===== src/rtl/serial_pkg.sv =====
// Shared definitions for the 8N1 serial link (receiver and transmitter).
package serial_pkg;

  // Default frame and timing parameters for both link directions
  localparam int DEF_DATA_BITS     = 8;
  localparam int DEF_OVERSAMPLE    = 16;
  localparam int DEF_CLKS_PER_TICK = 16;

  // Receiver state encoding
  typedef enum logic [2:0] {
    IDLE     = 3'd0,
    START    = 3'd1,
    DATA     = 3'd2,
    STOP     = 3'd3,
    BRK_WAIT = 3'd4
  } rx_state_t;

  // Counter width able to hold 0..n-1, never narrower than one bit
  function automatic int cnt_width(input int n);
    return (n > 1) ? $clog2(n) : 1;
  endfunction

endpackage


===== src/rtl/tick_gen.sv =====
// Prescaler producing a one-clk tick every CLKS_PER_TICK cycles.
// A synchronous clear restarts the count so tick phase can be aligned
// to an external event (the start edge on the receive side).
module tick_gen
  import serial_pkg::*;
#(
  parameter int CLKS_PER_TICK = DEF_CLKS_PER_TICK
) (
  input  logic clk,
  input  logic rst,
  input  logic clr,
  output logic tick
);

  localparam int CW = cnt_width(CLKS_PER_TICK);
  localparam logic [CW-1:0] LAST = CW'(CLKS_PER_TICK - 1);

  logic [CW-1:0] count;

  // Free-running 0..CLKS_PER_TICK-1 counter, restarted by clr
  always_ff @(posedge clk or posedge rst) begin
    if (rst)
      count <= '0;
    else if (clr || count == LAST)
      count <= '0;
    else
      count <= count + 1'b1;
  end

  // A clear cycle never produces a tick so the new phase starts cleanly
  assign tick = (count == LAST) && !clr;

endmodule


===== src/rtl/uart_rx_oversampled.sv =====
// Oversampling 8N1 serial receiver. The start edge re-phases the
// prescaler, the start bit is confirmed at mid-bit, data bits are taken
// at bit centres LSB first and the stop bit is checked at its centre.
module uart_rx_oversampled
  import serial_pkg::*;
#(
  parameter int DATA_BITS     = DEF_DATA_BITS,
  parameter int OVERSAMPLE    = DEF_OVERSAMPLE,
  parameter int CLKS_PER_TICK = DEF_CLKS_PER_TICK
) (
  input  logic                 clk,
  input  logic                 rst,
  input  logic                 rx,
  output logic [DATA_BITS-1:0] rx_data,
  output logic                 rx_valid,
  output logic                 frame_err,
  output logic                 busy
);

  localparam int TW = cnt_width(OVERSAMPLE);
  localparam int BW = cnt_width(DATA_BITS + 1);
  localparam logic [TW-1:0] T_MID  = TW'(OVERSAMPLE / 2 - 1);
  localparam logic [TW-1:0] T_LAST = TW'(OVERSAMPLE - 1);
  localparam logic [BW-1:0] B_LAST = BW'(DATA_BITS - 1);

  logic                 rx_meta;
  logic                 rx_s;
  logic                 tick;
  rx_state_t            state;
  rx_state_t            state_next;
  logic [TW-1:0]        tcnt;
  logic [BW-1:0]        bcnt;
  logic [DATA_BITS-1:0] shreg;

  logic mid_hit;
  logic end_hit;
  logic start_det;
  logic tcnt_clr;
  logic do_shift;
  logic do_valid;
  logic do_err;

  assign mid_hit = tick && (tcnt == T_MID);
  assign end_hit = tick && (tcnt == T_LAST);

  // Two-flop synchroniser; line idles high so flops reset to 1
  always_ff @(posedge clk or posedge rst) begin
    if (rst) begin
      rx_meta <= 1'b1;
      rx_s    <= 1'b1;
    end else begin
      rx_meta <= rx;
      rx_s    <= rx_meta;
    end
  end

  tick_gen #(
    .CLKS_PER_TICK(CLKS_PER_TICK)
  ) u_tick_gen (
    .clk (clk),
    .rst (rst),
    .clr (start_det),
    .tick(tick)
  );

  // State register
  always_ff @(posedge clk or posedge rst) begin
    if (rst)
      state <= IDLE;
    else
      state <= state_next;
  end

  // Next-state logic
  always_comb begin
    state_next = state;
    case (state)
      IDLE:     if (!rx_s) state_next = START;
      START:    if (mid_hit) state_next = rx_s ? IDLE : DATA;
      DATA:     if (end_hit && bcnt == B_LAST) state_next = STOP;
      STOP:     if (end_hit) state_next = rx_s ? IDLE : BRK_WAIT;
      BRK_WAIT: if (rx_s) state_next = IDLE;
      default:  state_next = IDLE;
    endcase
  end

  // Per-state control strobes for the datapath
  always_comb begin
    start_det = 1'b0;
    tcnt_clr  = 1'b0;
    do_shift  = 1'b0;
    do_valid  = 1'b0;
    do_err    = 1'b0;
    busy      = (state != IDLE);
    case (state)
      IDLE:  start_det = !rx_s;
      START: tcnt_clr  = mid_hit;
      DATA: begin
        do_shift = end_hit;
        tcnt_clr = end_hit;
      end
      STOP: begin
        do_valid = end_hit && rx_s;
        do_err   = end_hit && !rx_s;
      end
      default: ;
    endcase
  end

  // Oversample tick counter, phase-aligned to the start edge
  always_ff @(posedge clk or posedge rst) begin
    if (rst)
      tcnt <= '0;
    else if (start_det || tcnt_clr)
      tcnt <= '0;
    else if (tick)
      tcnt <= (tcnt == T_LAST) ? '0 : tcnt + 1'b1;
  end

  // Data bit counter and LSB-first shift register
  always_ff @(posedge clk or posedge rst) begin
    if (rst) begin
      bcnt  <= '0;
      shreg <= '0;
    end else if (start_det) begin
      bcnt <= '0;
    end else if (do_shift) begin
      bcnt  <= bcnt + 1'b1;
      shreg <= {rx_s, shreg[DATA_BITS-1:1]};
    end
  end

  // Registered result: data and its strobe update in the same clk
  always_ff @(posedge clk or posedge rst) begin
    if (rst) begin
      rx_data   <= '0;
      rx_valid  <= 1'b0;
      frame_err <= 1'b0;
    end else begin
      rx_valid  <= do_valid;
      frame_err <= do_err;
      if (do_valid) rx_data <= shreg;
    end
  end

endmodule

===== config.mk =====
export PLATFORM = asap7
export DESIGN_NAME = uart_rx_oversampled
export DESIGN_NICKNAME = d
export VERILOG_FILES = /design/src/rtl/serial_pkg.sv /design/src/rtl/tick_gen.sv /design/src/rtl/uart_rx_oversampled.sv
export SDC_FILE = /design/constraint.sdc
export NUM_CORES = 1
export LEC_CHECK = 0
export ABC_AREA = 1
export BUFFER_PORTS_ARGS = -buffer_cell BUFx2_ASAP7_75t_R
export CAP_MARGIN = 20
export CORE_ASPECT_RATIO = 0.9
export CORE_MARGIN = 1.5
export CORE_UTILIZATION = 55
export CORNER = BC
export CTS_CLUSTER_SIZE = 10
export DETAILED_ROUTE_END_ITERATION = 7
export GPL_ROUTABILITY_DRIVEN = 0
export PLACE_DENSITY = 0.76
export SYNTH_ARGS = -nofsm -noshare
export SYNTH_HDL_FRONTEND = slang
export SYNTH_SLANG_ARGS = --single-unit

===== constraint.sdc =====
# times in ps, capacitances in fF
create_clock -name clk -period 240 [get_ports clk]
set_input_delay 36 -clock clk [delete_from_list [all_inputs] [get_ports clk]]
set_output_delay 36 -clock clk [all_outputs]
set_load 0.5 [all_outputs]

==> summary.txt, run 1 <==
Outcome
  – Status: complete, no violations

Detailed routing
  – Drt first-iter violations: 43
  – Vias per inst: 5.70
  – Average wire per standard cell: 1.39 µm
  – DR WL M4: 34 µm
  – DR DRC count: 0
  – ANT nets after route: 0
  – Drt total wl: 392 µm
  – Vias: 1608
  – M3 WL: 203 µm
  – Routed length on M2: 148 µm
  – Drt pass-1 iters: 2

Timing
  – Tmin final: 219 ps
  – Fmax: 4560 MHz
  – Period utilization: 91.4%
  – Rel. slew slack: 59.0%
  – Unrepaired setup endpoints after global routing: no
  – Post-route setup TNS: 0 ps
  – Worst slew pin tran: 131 ps
  – Pins over their slew limit: 0
  – Fin. Hold Viols: 0
  – Min Hold Slack: 5.14 ps
  – Final Skew: 3.54 ps
  – Final setup violation count: 0

Synthesis
  – Top_reg_cell synth: DFFASRHQNx1
  – Synth top area cells: DFFASRHQNx1 51%, AO21x1 7.1%, NOR2x1 6.4%, INVx1 5.5%, OAI21x1 5.4%
  – Syn Std Cell Area: 26.0 µm²
  – Fraction of registers with async set/reset: 100%
  – Cells after synthesis: 179
  – Yosys top cell area share: 51.0%
  – Syn avg cell area: 0.145 µm²
  – Yosys reg bits: 35
  – Post-synthesis sequential area ratio: 51.0%
  – Unique masters post-synth: 25
  – Synth area leader: DFFASRHQNx1
  – Synth warn: 1

Finish
  – Nets: 238
  – Layout Cells excl Fill: 282
  – Multi-input gate area: 10.8 µm²
  – P&R area growth vs syn: 17.7%
  – Filler instances: 242
  – Sequential Area: 13.3 µm²
  – Share of layout cells above drive strength 1: 21.2%
  – Ant diodes: 0

Placed design
  – Placed wire-length estimate: 305 µm
  – DP Cell Count: 273
  – # port buffers: 13

Power and ir drop
  – Gate power share: 4.8%
  – Cell Int Power: 191 µW
  – Power density over the cells: 9220 mW/mm²
  – Clock power share: 50.0%
  – Switching power: 91.5 µW
  – P_leak: 0.0143 µW
  – Switch share: 32.4%
  – Flop pwr share: 45.2%
  – Worst VDD drop: 0.00398 V

CTS
  – CTS Root Cell: BUFx2
  – TritonCTS clock tree: done
  – Number of setup buffers added after CTS: 0
  – Clock Path Buffers: 2
  – CTS buffer count: 5
  – Post_cts resized: 0
  – Total clock sinks: 35
  – # hold bufs at CTS: 1
  – Clock transition at path regs: 26 ps
  – Clock latency on the worst-skew pair: 39 ps
  – H-tree levels: 2

GRT
  – Most Used Layer, Global Route: M2
  – Global Route M3 Usage: 10.7%
  – GR Util All Layers: 5.30%
  – GR Util M4: 2.35%
  – Pin count of the biggest net entering global routing: 22
  – First-pass GRT wire length: 661 µm
  – Grt total ovfl: 0
  – Vias in the first global route: 1535
  – GR Layer Usage M2: 11.3%

Die
  – Die Height: 9.53 µm
  – Core area: 44.9 µm²
  – Die area: 97.7 µm²
  – Placement Rows: 23
  – Die X: 10.3 µm
  – Io pins: 14
  – Starting Density: 57.9%

Critical path
  – Crit path required time: 266 ps
  – Crit Reg-Reg Endpoint: bcnt[3]$_DFFE_PP0P_
  – Worst Path Arrival: 245 ps
  – Worst-path maximum fanout: 16
  – Launch point of the worst reg-to-reg path: state[1]$_DFFE_PP0P_
  – R2R cell count: 9
  – Startpoint types: flop
  – Element type at the critical path end: flop
  – Crit Path Class: flop to flop
  – R2r setup slk: 21 ps

Min path
  – Type of the most critical hold path: input port to flop
  – Hold Startpoint: rx
  – Worst Hold Endpoint: rx_meta$_DFF_PP1_
  – WHS Path Cells: 2

Run
  – Max Cap Viol: 0
-- cells in the mapped netlist (2+ instances only) --
| library cell | number |
|---|---|
| DFFASRHQNx1 | 35 |
| NOR2x2 | 6 |
| AOI21x1 | 4 |
| AO21x1 | 21 |
| NOR2x1 | 19 |
| AND4x1 | 2 |
| NAND2x2 | 2 |
| OAI21x1 | 12 |
| AND2x2 | 6 |
| OA21x2 | 6 |
| NAND2x1 | 15 |
| AND3x1 | 6 |
| INVx1 | 33 |
-- cell type report --
cell class / count / area share, %
clock buffer: 6 / 1.95
inverter: 35 / 5.33
clock inverter: 2 / 0.571
sequential: 35 / 43.3
multi-input combinational: 106 / 35.3
tie: 35 / 4.99
timing repair buffer: 17 / 4.18
tap: 46 / 4.37
-- worst max-delay path by stage --
stage,from,end,slack [ps],depth (start not counted)
after floorplan,state[2]$_DFFE_PP0P_,rx_data[7]$_DFFE_PP0P_,38,9
after global placement,u_tick_gen.count[0]$_DFF_PP0_,bcnt[2]$_DFFE_PP0P_,30,8
after detailed placement,state[1]$_DFFE_PP0P_,bcnt[3]$_DFFE_PP0P_,27,9
after CTS,state[1]$_DFFE_PP0P_,bcnt[3]$_DFFE_PP0P_,22,9
after global routing,state[1]$_DFFE_PP0P_,bcnt[3]$_DFFE_PP0P_,11,9
final,state[1]$_DFFE_PP0P_,bcnt[3]$_DFFE_PP0P_,21,9
-- kinds of logic after synthesis --
logic type / after synthesis / share of synthesized area (%)
and+or+nand+nor: 60 / 23.5
buffers and inverters: 37 / 7.28
other: 1 / 0.168
AOI/OAI and AO/OA: 45 / 17.5
DFF: 35 / 51.0
xor gates and xnor gates: 1 / 0.616
-- power by group through the flow --
stage	clock network, µW	logic (µW)	registers, µW
6_report	141	13.5	128
5_1_grt	149	14.6	128
4_1_cts	143	13.3	128
3_5_place_dp	0	13.0	132
3_3_place_gp	0	12.8	132
2_1_floorplan	0	10.3	132
-- layer usage --
layer / vias up / share of wire (%)
M7: - / 0
M6: 0 / 0
M5: 0 / 1.8
M4: 11 / 8.7
M3: 69 / 52
M2: 892 / 38
M1: 636 / -
-- layout by cell type (no fill, tap or decap), drive strengths merged --
cell type	synthesis	routed
AND2	6	6
AND3	6	6
AND4	2	2
AO21	22	22
AOI21	4	4
AOI22	1	1
BUF	2	23
DFFASRHQN	35	35
INV	35	37
NAND2	17	17
NAND3	2	2
NOR2	25	25
NOR3	1	1
OA21	6	6
OAI21	12	12
OR4	1	1
TIEHI	1	35
XOR2	1	1
-- sequential cells by signal, indices dropped and copies added (netlist names) --
signal,cells
shreg,8
rx_meta,1
u_tick_gen.count,4
state,3
rx_data,8
bcnt,4
tcnt,4
rx_s,1
rx_valid,1
frame_err,1
-- worst max-delay path: stages (launching register included) --
cell         delay, ps
DFFASRHQNx1         59
NAND2x1             22
NOR2x2              16
NOR2x2              16
NAND2x2             16
NOR2x2              16
INVx3               20
NAND2x1             19
NAND2x1             11
OAI21x1              7
-- metrics by stage --
stage                     util, %  total power, µW  area [µm²]  worst slack [ps]
after global routing         68.2              292        30.7              11.4
after floorplan                 -              142        27.5              37.9
after global placement       66.4              145        29.8              29.9
after detailed placement     66.4              145        29.8              27.1
final                        68.2              283        30.7              20.6
after CTS                    68.2              284        30.7              22.2
No activity file was read; power rests on OpenSTA's default activity.
==> inputs of run 2 (changes only) <==
--- a/config.mk
+++ b/config.mk
@@ -8,14 +8,13 @@
 export ABC_AREA = 1
 export BUFFER_PORTS_ARGS = -buffer_cell BUFx2_ASAP7_75t_R
 export CAP_MARGIN = 20
-export CORE_ASPECT_RATIO = 0.9
 export CORE_MARGIN = 1.5
 export CORE_UTILIZATION = 55
 export CORNER = BC
 export CTS_CLUSTER_SIZE = 10
 export DETAILED_ROUTE_END_ITERATION = 7
 export GPL_ROUTABILITY_DRIVEN = 0
-export PLACE_DENSITY = 0.76
+export PLACE_DENSITY_LB_ADDON = 0.1
 export SYNTH_ARGS = -nofsm -noshare
 export SYNTH_HDL_FRONTEND = slang
 export SYNTH_SLANG_ARGS = --single-unit
==> summary.txt, run 2 (synthesis results as in run 1) <==
Critical path
  – R2R cell count: 8
  – Element type at the critical path end: flop
  – Crit Reg-Reg Endpoint: bcnt[2]$_DFFE_PP0P_
  – Cell repeated most along the worst path: NOR2x2
  – Crit Path Class: flop to flop
  – Startpoint types: flop
  – R2r setup slk: 21 ps
  – Worst-path maximum fanout: 16
  – Slowest stage delay, CP: 57 ps
  – Worst path slowest cell: DFFASRHQNx1
  – Launch point of the worst reg-to-reg path: tcnt[0]$_DFFE_PP0P_
  – Worst Path Arrival: 245 ps
  – Crit path required time: 266 ps
  – Crit path cell chain: NOR2x2, NAND2x1, NOR2x2, NAND2x2, NOR2x2, INVx3, OA21x2, AND2x2

CTS
  – Number of setup buffers added after CTS: 0
  – Clock transition at path regs: 26 ps
  – Total clock sinks: 35
  – Post_cts resized: 0
  – Clock latency on the worst-skew pair: 38 ps
  – TritonCTS clock tree: done
  – Clock Path Buffers: 2
  – H-tree levels: 2
  – CTS Root Cell: BUFx2
  – CTS buffer count: 5

Detailed routing
  – ANT nets after route: 0
  – Drt first-iter violations: 25
  – DR DRC count: 0
  – Average wire per standard cell: 1.33 µm
  – Vias per inst: 5.58
  – Drt total wl: 380 µm
  – Vias: 1591
  – Drt pass-1 iters: 2

Timing
  – Pins over their slew limit: 0
  – Tmin final: 219 ps
  – Unrepaired setup endpoints after global routing: no
  – Rel. slew slack: 71.5%
  – Post-route setup TNS: 0 ps
  – Worst slew pin tran: 91.1 ps
  – Fmax: 4570 MHz
  – Min Hold Slack: 5.50 ps
  – Period utilization: 91.2%
  – Fin. Hold Viols: 0
  – Setup ws final: 21.1 ps
  – Final Skew: 3.51 ps
  – Final setup violation count: 0

GRT
  – Grt total ovfl: 0
  – Pin count of the biggest net entering global routing: 22
  – GR Util All Layers: 5.17%
  – Vias in the first global route: 1558
  – First-pass GRT wire length: 668 µm

Run
  – Max Cap Viol: 0

Placed design
  – DP Cell Count: 276
  – # port buffers: 13
  – Dpl ws: 27.3 ps
  – Placed wire-length estimate: 307 µm

Finish
  – Nets: 237
  – Layout Cells excl Fill: 285
  – P&R area growth vs syn: 18.1%
  – Ant diodes: 0
  – Most frequent cells in the layout: 35 x DFFASRHQNx1, 35 x TIEHIx1, 33 x INVx1
  – Largest regs: rx_data (8), shreg (8)
  – Share of layout cells above drive strength 1: 20.9%

Min path
  – Worst Hold Endpoint: rx_meta$_DFF_PP1_
  – Hold Startpoint: rx
  – Type of the most critical hold path: input port to flop
  – WHS Path Cells: 2

Outcome
  – Status: complete, no violations

Die
  – Io pins: 14
  – Die Height: 9.88 µm
  – Die X: 9.88 µm
  – Starting Density: 56.3%
  – Die area: 97.6 µm²
  – Core area: 46.3 µm²
  – Placement Rows: 25

Power and ir drop
  – Power density over the cells: 9180 mW/mm²
  – P_leak: 0.0143 µW
  – Worst VDD drop: 0.00254 V
  – Overall Power: 282 µW
[run 2: cell count changes in the layout (fill, tap and decap cells not counted)]
cell	delta
BUFx3	-2
BUFx6f	+1
INVx3	+1
INVx4	-2
INVx5	+1
[run 2: worst max path at each step]
stage | endpoint | slack (ps) | startpoint | depth (start not counted)
after floorplan | rx_data[7]$_DFFE_PP0P_ | 38 | state[2]$_DFFE_PP0P_ | 9
after global placement | bcnt[2]$_DFFE_PP0P_ | 31 | u_tick_gen.count[0]$_DFF_PP0_ | 8
after detailed placement | bcnt[2]$_DFFE_PP0P_ | 27 | u_tick_gen.count[0]$_DFF_PP0_ | 8
after CTS | bcnt[2]$_DFFE_PP0P_ | 23 | u_tick_gen.count[0]$_DFF_PP0_ | 8
after global routing | bcnt[3]$_DFFE_PP0P_ | 14 | state[1]$_DFFE_PP0P_ | 9
final | bcnt[2]$_DFFE_PP0P_ | 21 | tcnt[0]$_DFFE_PP0P_ | 8
[run 2: routing by layer]
metal / vias to the layer above / wire (µm) / track usage [%] / part of all wire [%]
M4: 11 / 25 / 1.81 / 6.6
M3: 60 / 203 / 11.5 / 53
M6: 0 / 0 / 0 / 0
M1: 633 / - / - / -
M5: 0 / 8 / 1.45 / 2.1
M7: - / 0 / 0 / 0
M2: 887 / 143 / 10.2 / 38
[run 2: critical path: cells and delay by family, from the launching register on]
family / cells / cell delay [ps]
simple gates: 6 / 100
compound gates: 1 / 23
flops: 1 / 57
buf+inv: 1 / 23
[run 2: metrics by stage]
stage | utilization, % | instance area (µm²)
floorplan | - | 27.5
global placement | 64.6 | 29.9
detailed placement | 64.6 | 29.9
CTS | 66.4 | 30.7
global route | 66.4 | 30.7
finish | 66.4 | 30.7
[run 2: where the power goes]
group	total [µW]	internal (µW)	switching, µW
combinational	13.4	2.21	11.1
clock	141	62.2	79.1
sequential	128	127	0.566
[run 2: what timing repair did]
action	4_1_cts	5_1_grt
setup endpoints to repair	0	0
hold endpoints to repair	1	0
hold buffers	1	0
[run 2: layout make-up]
| cell class | instances | area, µm² |
|---|---|---|
| well taps | 50 | 1.46 |
| fillers | 238 | 15.5 |
| clock buffers | 6 | 0.598 |
| tie cells | 35 | 1.53 |
| multi-input cells | 106 | 10.8 |
| inverters | 35 | 1.63 |
| flip-flops and latches | 35 | 13.3 |
| clock inverters | 2 | 0.175 |
| repair buffers | 16 | 1.25 |
==> inputs of run 3 (changes only) <==
--- a/config.mk
+++ b/config.mk
@@ -15,6 +15,7 @@
 export DETAILED_ROUTE_END_ITERATION = 7
 export GPL_ROUTABILITY_DRIVEN = 0
 export PLACE_DENSITY_LB_ADDON = 0.1
+export RECOVER_POWER = 50
 export SYNTH_ARGS = -nofsm -noshare
 export SYNTH_HDL_FRONTEND = slang
 export SYNTH_SLANG_ARGS = --single-unit
==> constraint.sdc (replaced) <==
# times in ps, capacitances in fF
create_clock -name clk -period 243 [get_ports clk]
set_input_delay 36.45 -clock clk [delete_from_list [all_inputs] [get_ports clk]]
set_output_delay 36.45 -clock clk [all_outputs]
set_load 0.5 [all_outputs]
==> summary.txt, run 3 (synthesis results as in run 1) <==
Outcome
  – Status: complete, no violations

Timing
  – Unrepaired setup endpoints after global routing: no
  – Fin. Hold Viols: 0
  – Worst slew pin tran: 101 ps
  – Period utilization: 89.4%
  – Final Skew: 2.87 ps
  – Pins over their slew limit: 0
  – Final setup violation count: 0
  – Fmax: 4600 MHz
  – Setup ws final: 25.7 ps
  – Tmin final: 217 ps
  – Post-route setup TNS: 0 ps
  – Rel. slew slack: 68.5%

CTS
  – Post_cts resized: 0
  – Clock Path Buffers: 2
  – H-tree levels: 2
  – Clock transition at path regs: 22 ps
  – TritonCTS clock tree: done
  – Total clock sinks: 35
  – CTS Root Cell: BUFx2
  – Clock latency on the worst-skew pair: 38 ps
  – CTS buffer count: 5

Detailed routing
  – Routed length on M2: 153 µm
  – Drt total wl: 385 µm
  – DR WL M4: 24 µm
  – M3 WL: 199 µm
  – Vias: 1611
  – ANT nets after route: 0
  – Average wire per standard cell: 1.35 µm
  – DR DRC count: 0
  – Drt first-iter violations: 11
  – Drt pass-1 iters: 2
  – Vias per inst: 5.65

Critical path
  – Crit path required time: 267 ps
  – Worst Path Arrival: 241 ps
  – Element type at the critical path end: flop
  – Launch point of the worst reg-to-reg path: state[1]$_DFFE_PP0P_
  – Crit Path Class: flop to flop
  – Crit Reg-Reg Endpoint: bcnt[3]$_DFFE_PP0P_
  – Worst-path maximum fanout: 16
  – Startpoint types: flop
  – Worst setup startpoint: state[1]$_DFFE_PP0P_
  – R2r setup slk: 26 ps
  – R2R cell count: 9

GRT
  – Vias in the first global route: 1507
  – First-pass GRT wire length: 672 µm
  – Pin count of the biggest net entering global routing: 22
  – GR Util All Layers: 5.29%
  – Grt total ovfl: 0

Placed design
  – Placed wire-length estimate: 304 µm
  – # port buffers: 13
  – Dpl ws: 30.2 ps

Min path
  – WHS Path Cells: 2
  – Type of the most critical hold path: input port to flop
  – Hold Startpoint: rx
  – Worst Hold Endpoint: rx_meta$_DFF_PP1_

Power and ir drop
  – Power density over the cells: 9050 mW/mm²
  – Worst VDD drop: 0.00210 V
  – P_leak: 0.0142 µW

Die
  – Die Height: 9.88 µm
  – Starting Density: 56.3%
  – Placement Rows: 25
  – Die X: 9.88 µm
  – Core area: 46.3 µm²
  – Io pins: 14
  – Die area: 97.6 µm²

Finish
  – Nets: 237
  – Most frequent cells in the layout: 35 x DFFASRHQNx1, 35 x TIEHIx1, 33 x INVx1
  – P&R area growth vs syn: 17.9%
  – Largest regs: rx_data (8), shreg (8)
  – Ant diodes: 0
  – Share of layout cells above drive strength 1: 20.9%

Run
  – Max Cap Viol: 0
run 3: metal layers:
layer	global-route usage (%)	share of wire [%]	vias up
M1	-	-	633
M2	11.9	40	908
M3	10.5	52	60
M4	1.89	6.2	10
M5	1.45	1.8	0
M6	0	0	0
M7	0	0	-
run 3: worst max-delay path by stage:
stage	end	cells past startpoint
floorplan	rx_data[7]$_DFFE_PP0P_	9
global placement	bcnt[3]$_DFFE_PP0P_	9
detailed placement	bcnt[2]$_DFFE_PP0P_	8
CTS	bcnt[3]$_DFFE_PP0P_	9
global route	bcnt[3]$_DFFE_PP0P_	9
finish	bcnt[3]$_DFFE_PP0P_	9
run 3: critical path, cell delays in order (launching register included):
cell and delay [ps]:
DFFASRHQNx1 58, NAND2x1 22, NOR2x2 16, NOR2x2 16
NAND2x2 16, NOR2x2 16, INVx3 20, NAND2x1 19
NAND2x1 11, OAI21x1 7
run 3: cell type report:
type / count / area (µm²)
clock buffers: 8 / 0.787
fillers: 253 / 15.6
inverters: 35 / 1.63
multi-input cells: 106 / 10.8
flip-flops and latches: 35 / 13.3
well taps: 50 / 1.46
tie cells: 35 / 1.53
repair buffers: 16 / 1.18
run 3: what timing repair did:
item | in CTS | in global routing
hold buffers | 1 | 0
hold endpoints to repair | 1 | 0
setup buffers | 0 | 0
run 3: metrics by stage:
step	std cells	area [µm²]	hold slack [ps]	util, %	power, µW
floorplan	213	27.5	26.5	-	141
global placement	276	29.9	31.6	64.6	143
detailed placement	276	29.9	31.7	64.6	143
CTS	285	30.8	6.50	66.5	280
global route	285	30.7	4.39	66.3	289
finish	285	30.7	7.27	66.3	278
run 3: where the power goes:
group	total [µW]	switching (µW)	leakage (µW)	internal [µW]
Sequential	126	0.548	0.00361	126
Combinational	12.7	11.0	0.0101	1.68
Clock	139	69.1	0.000565	69.7
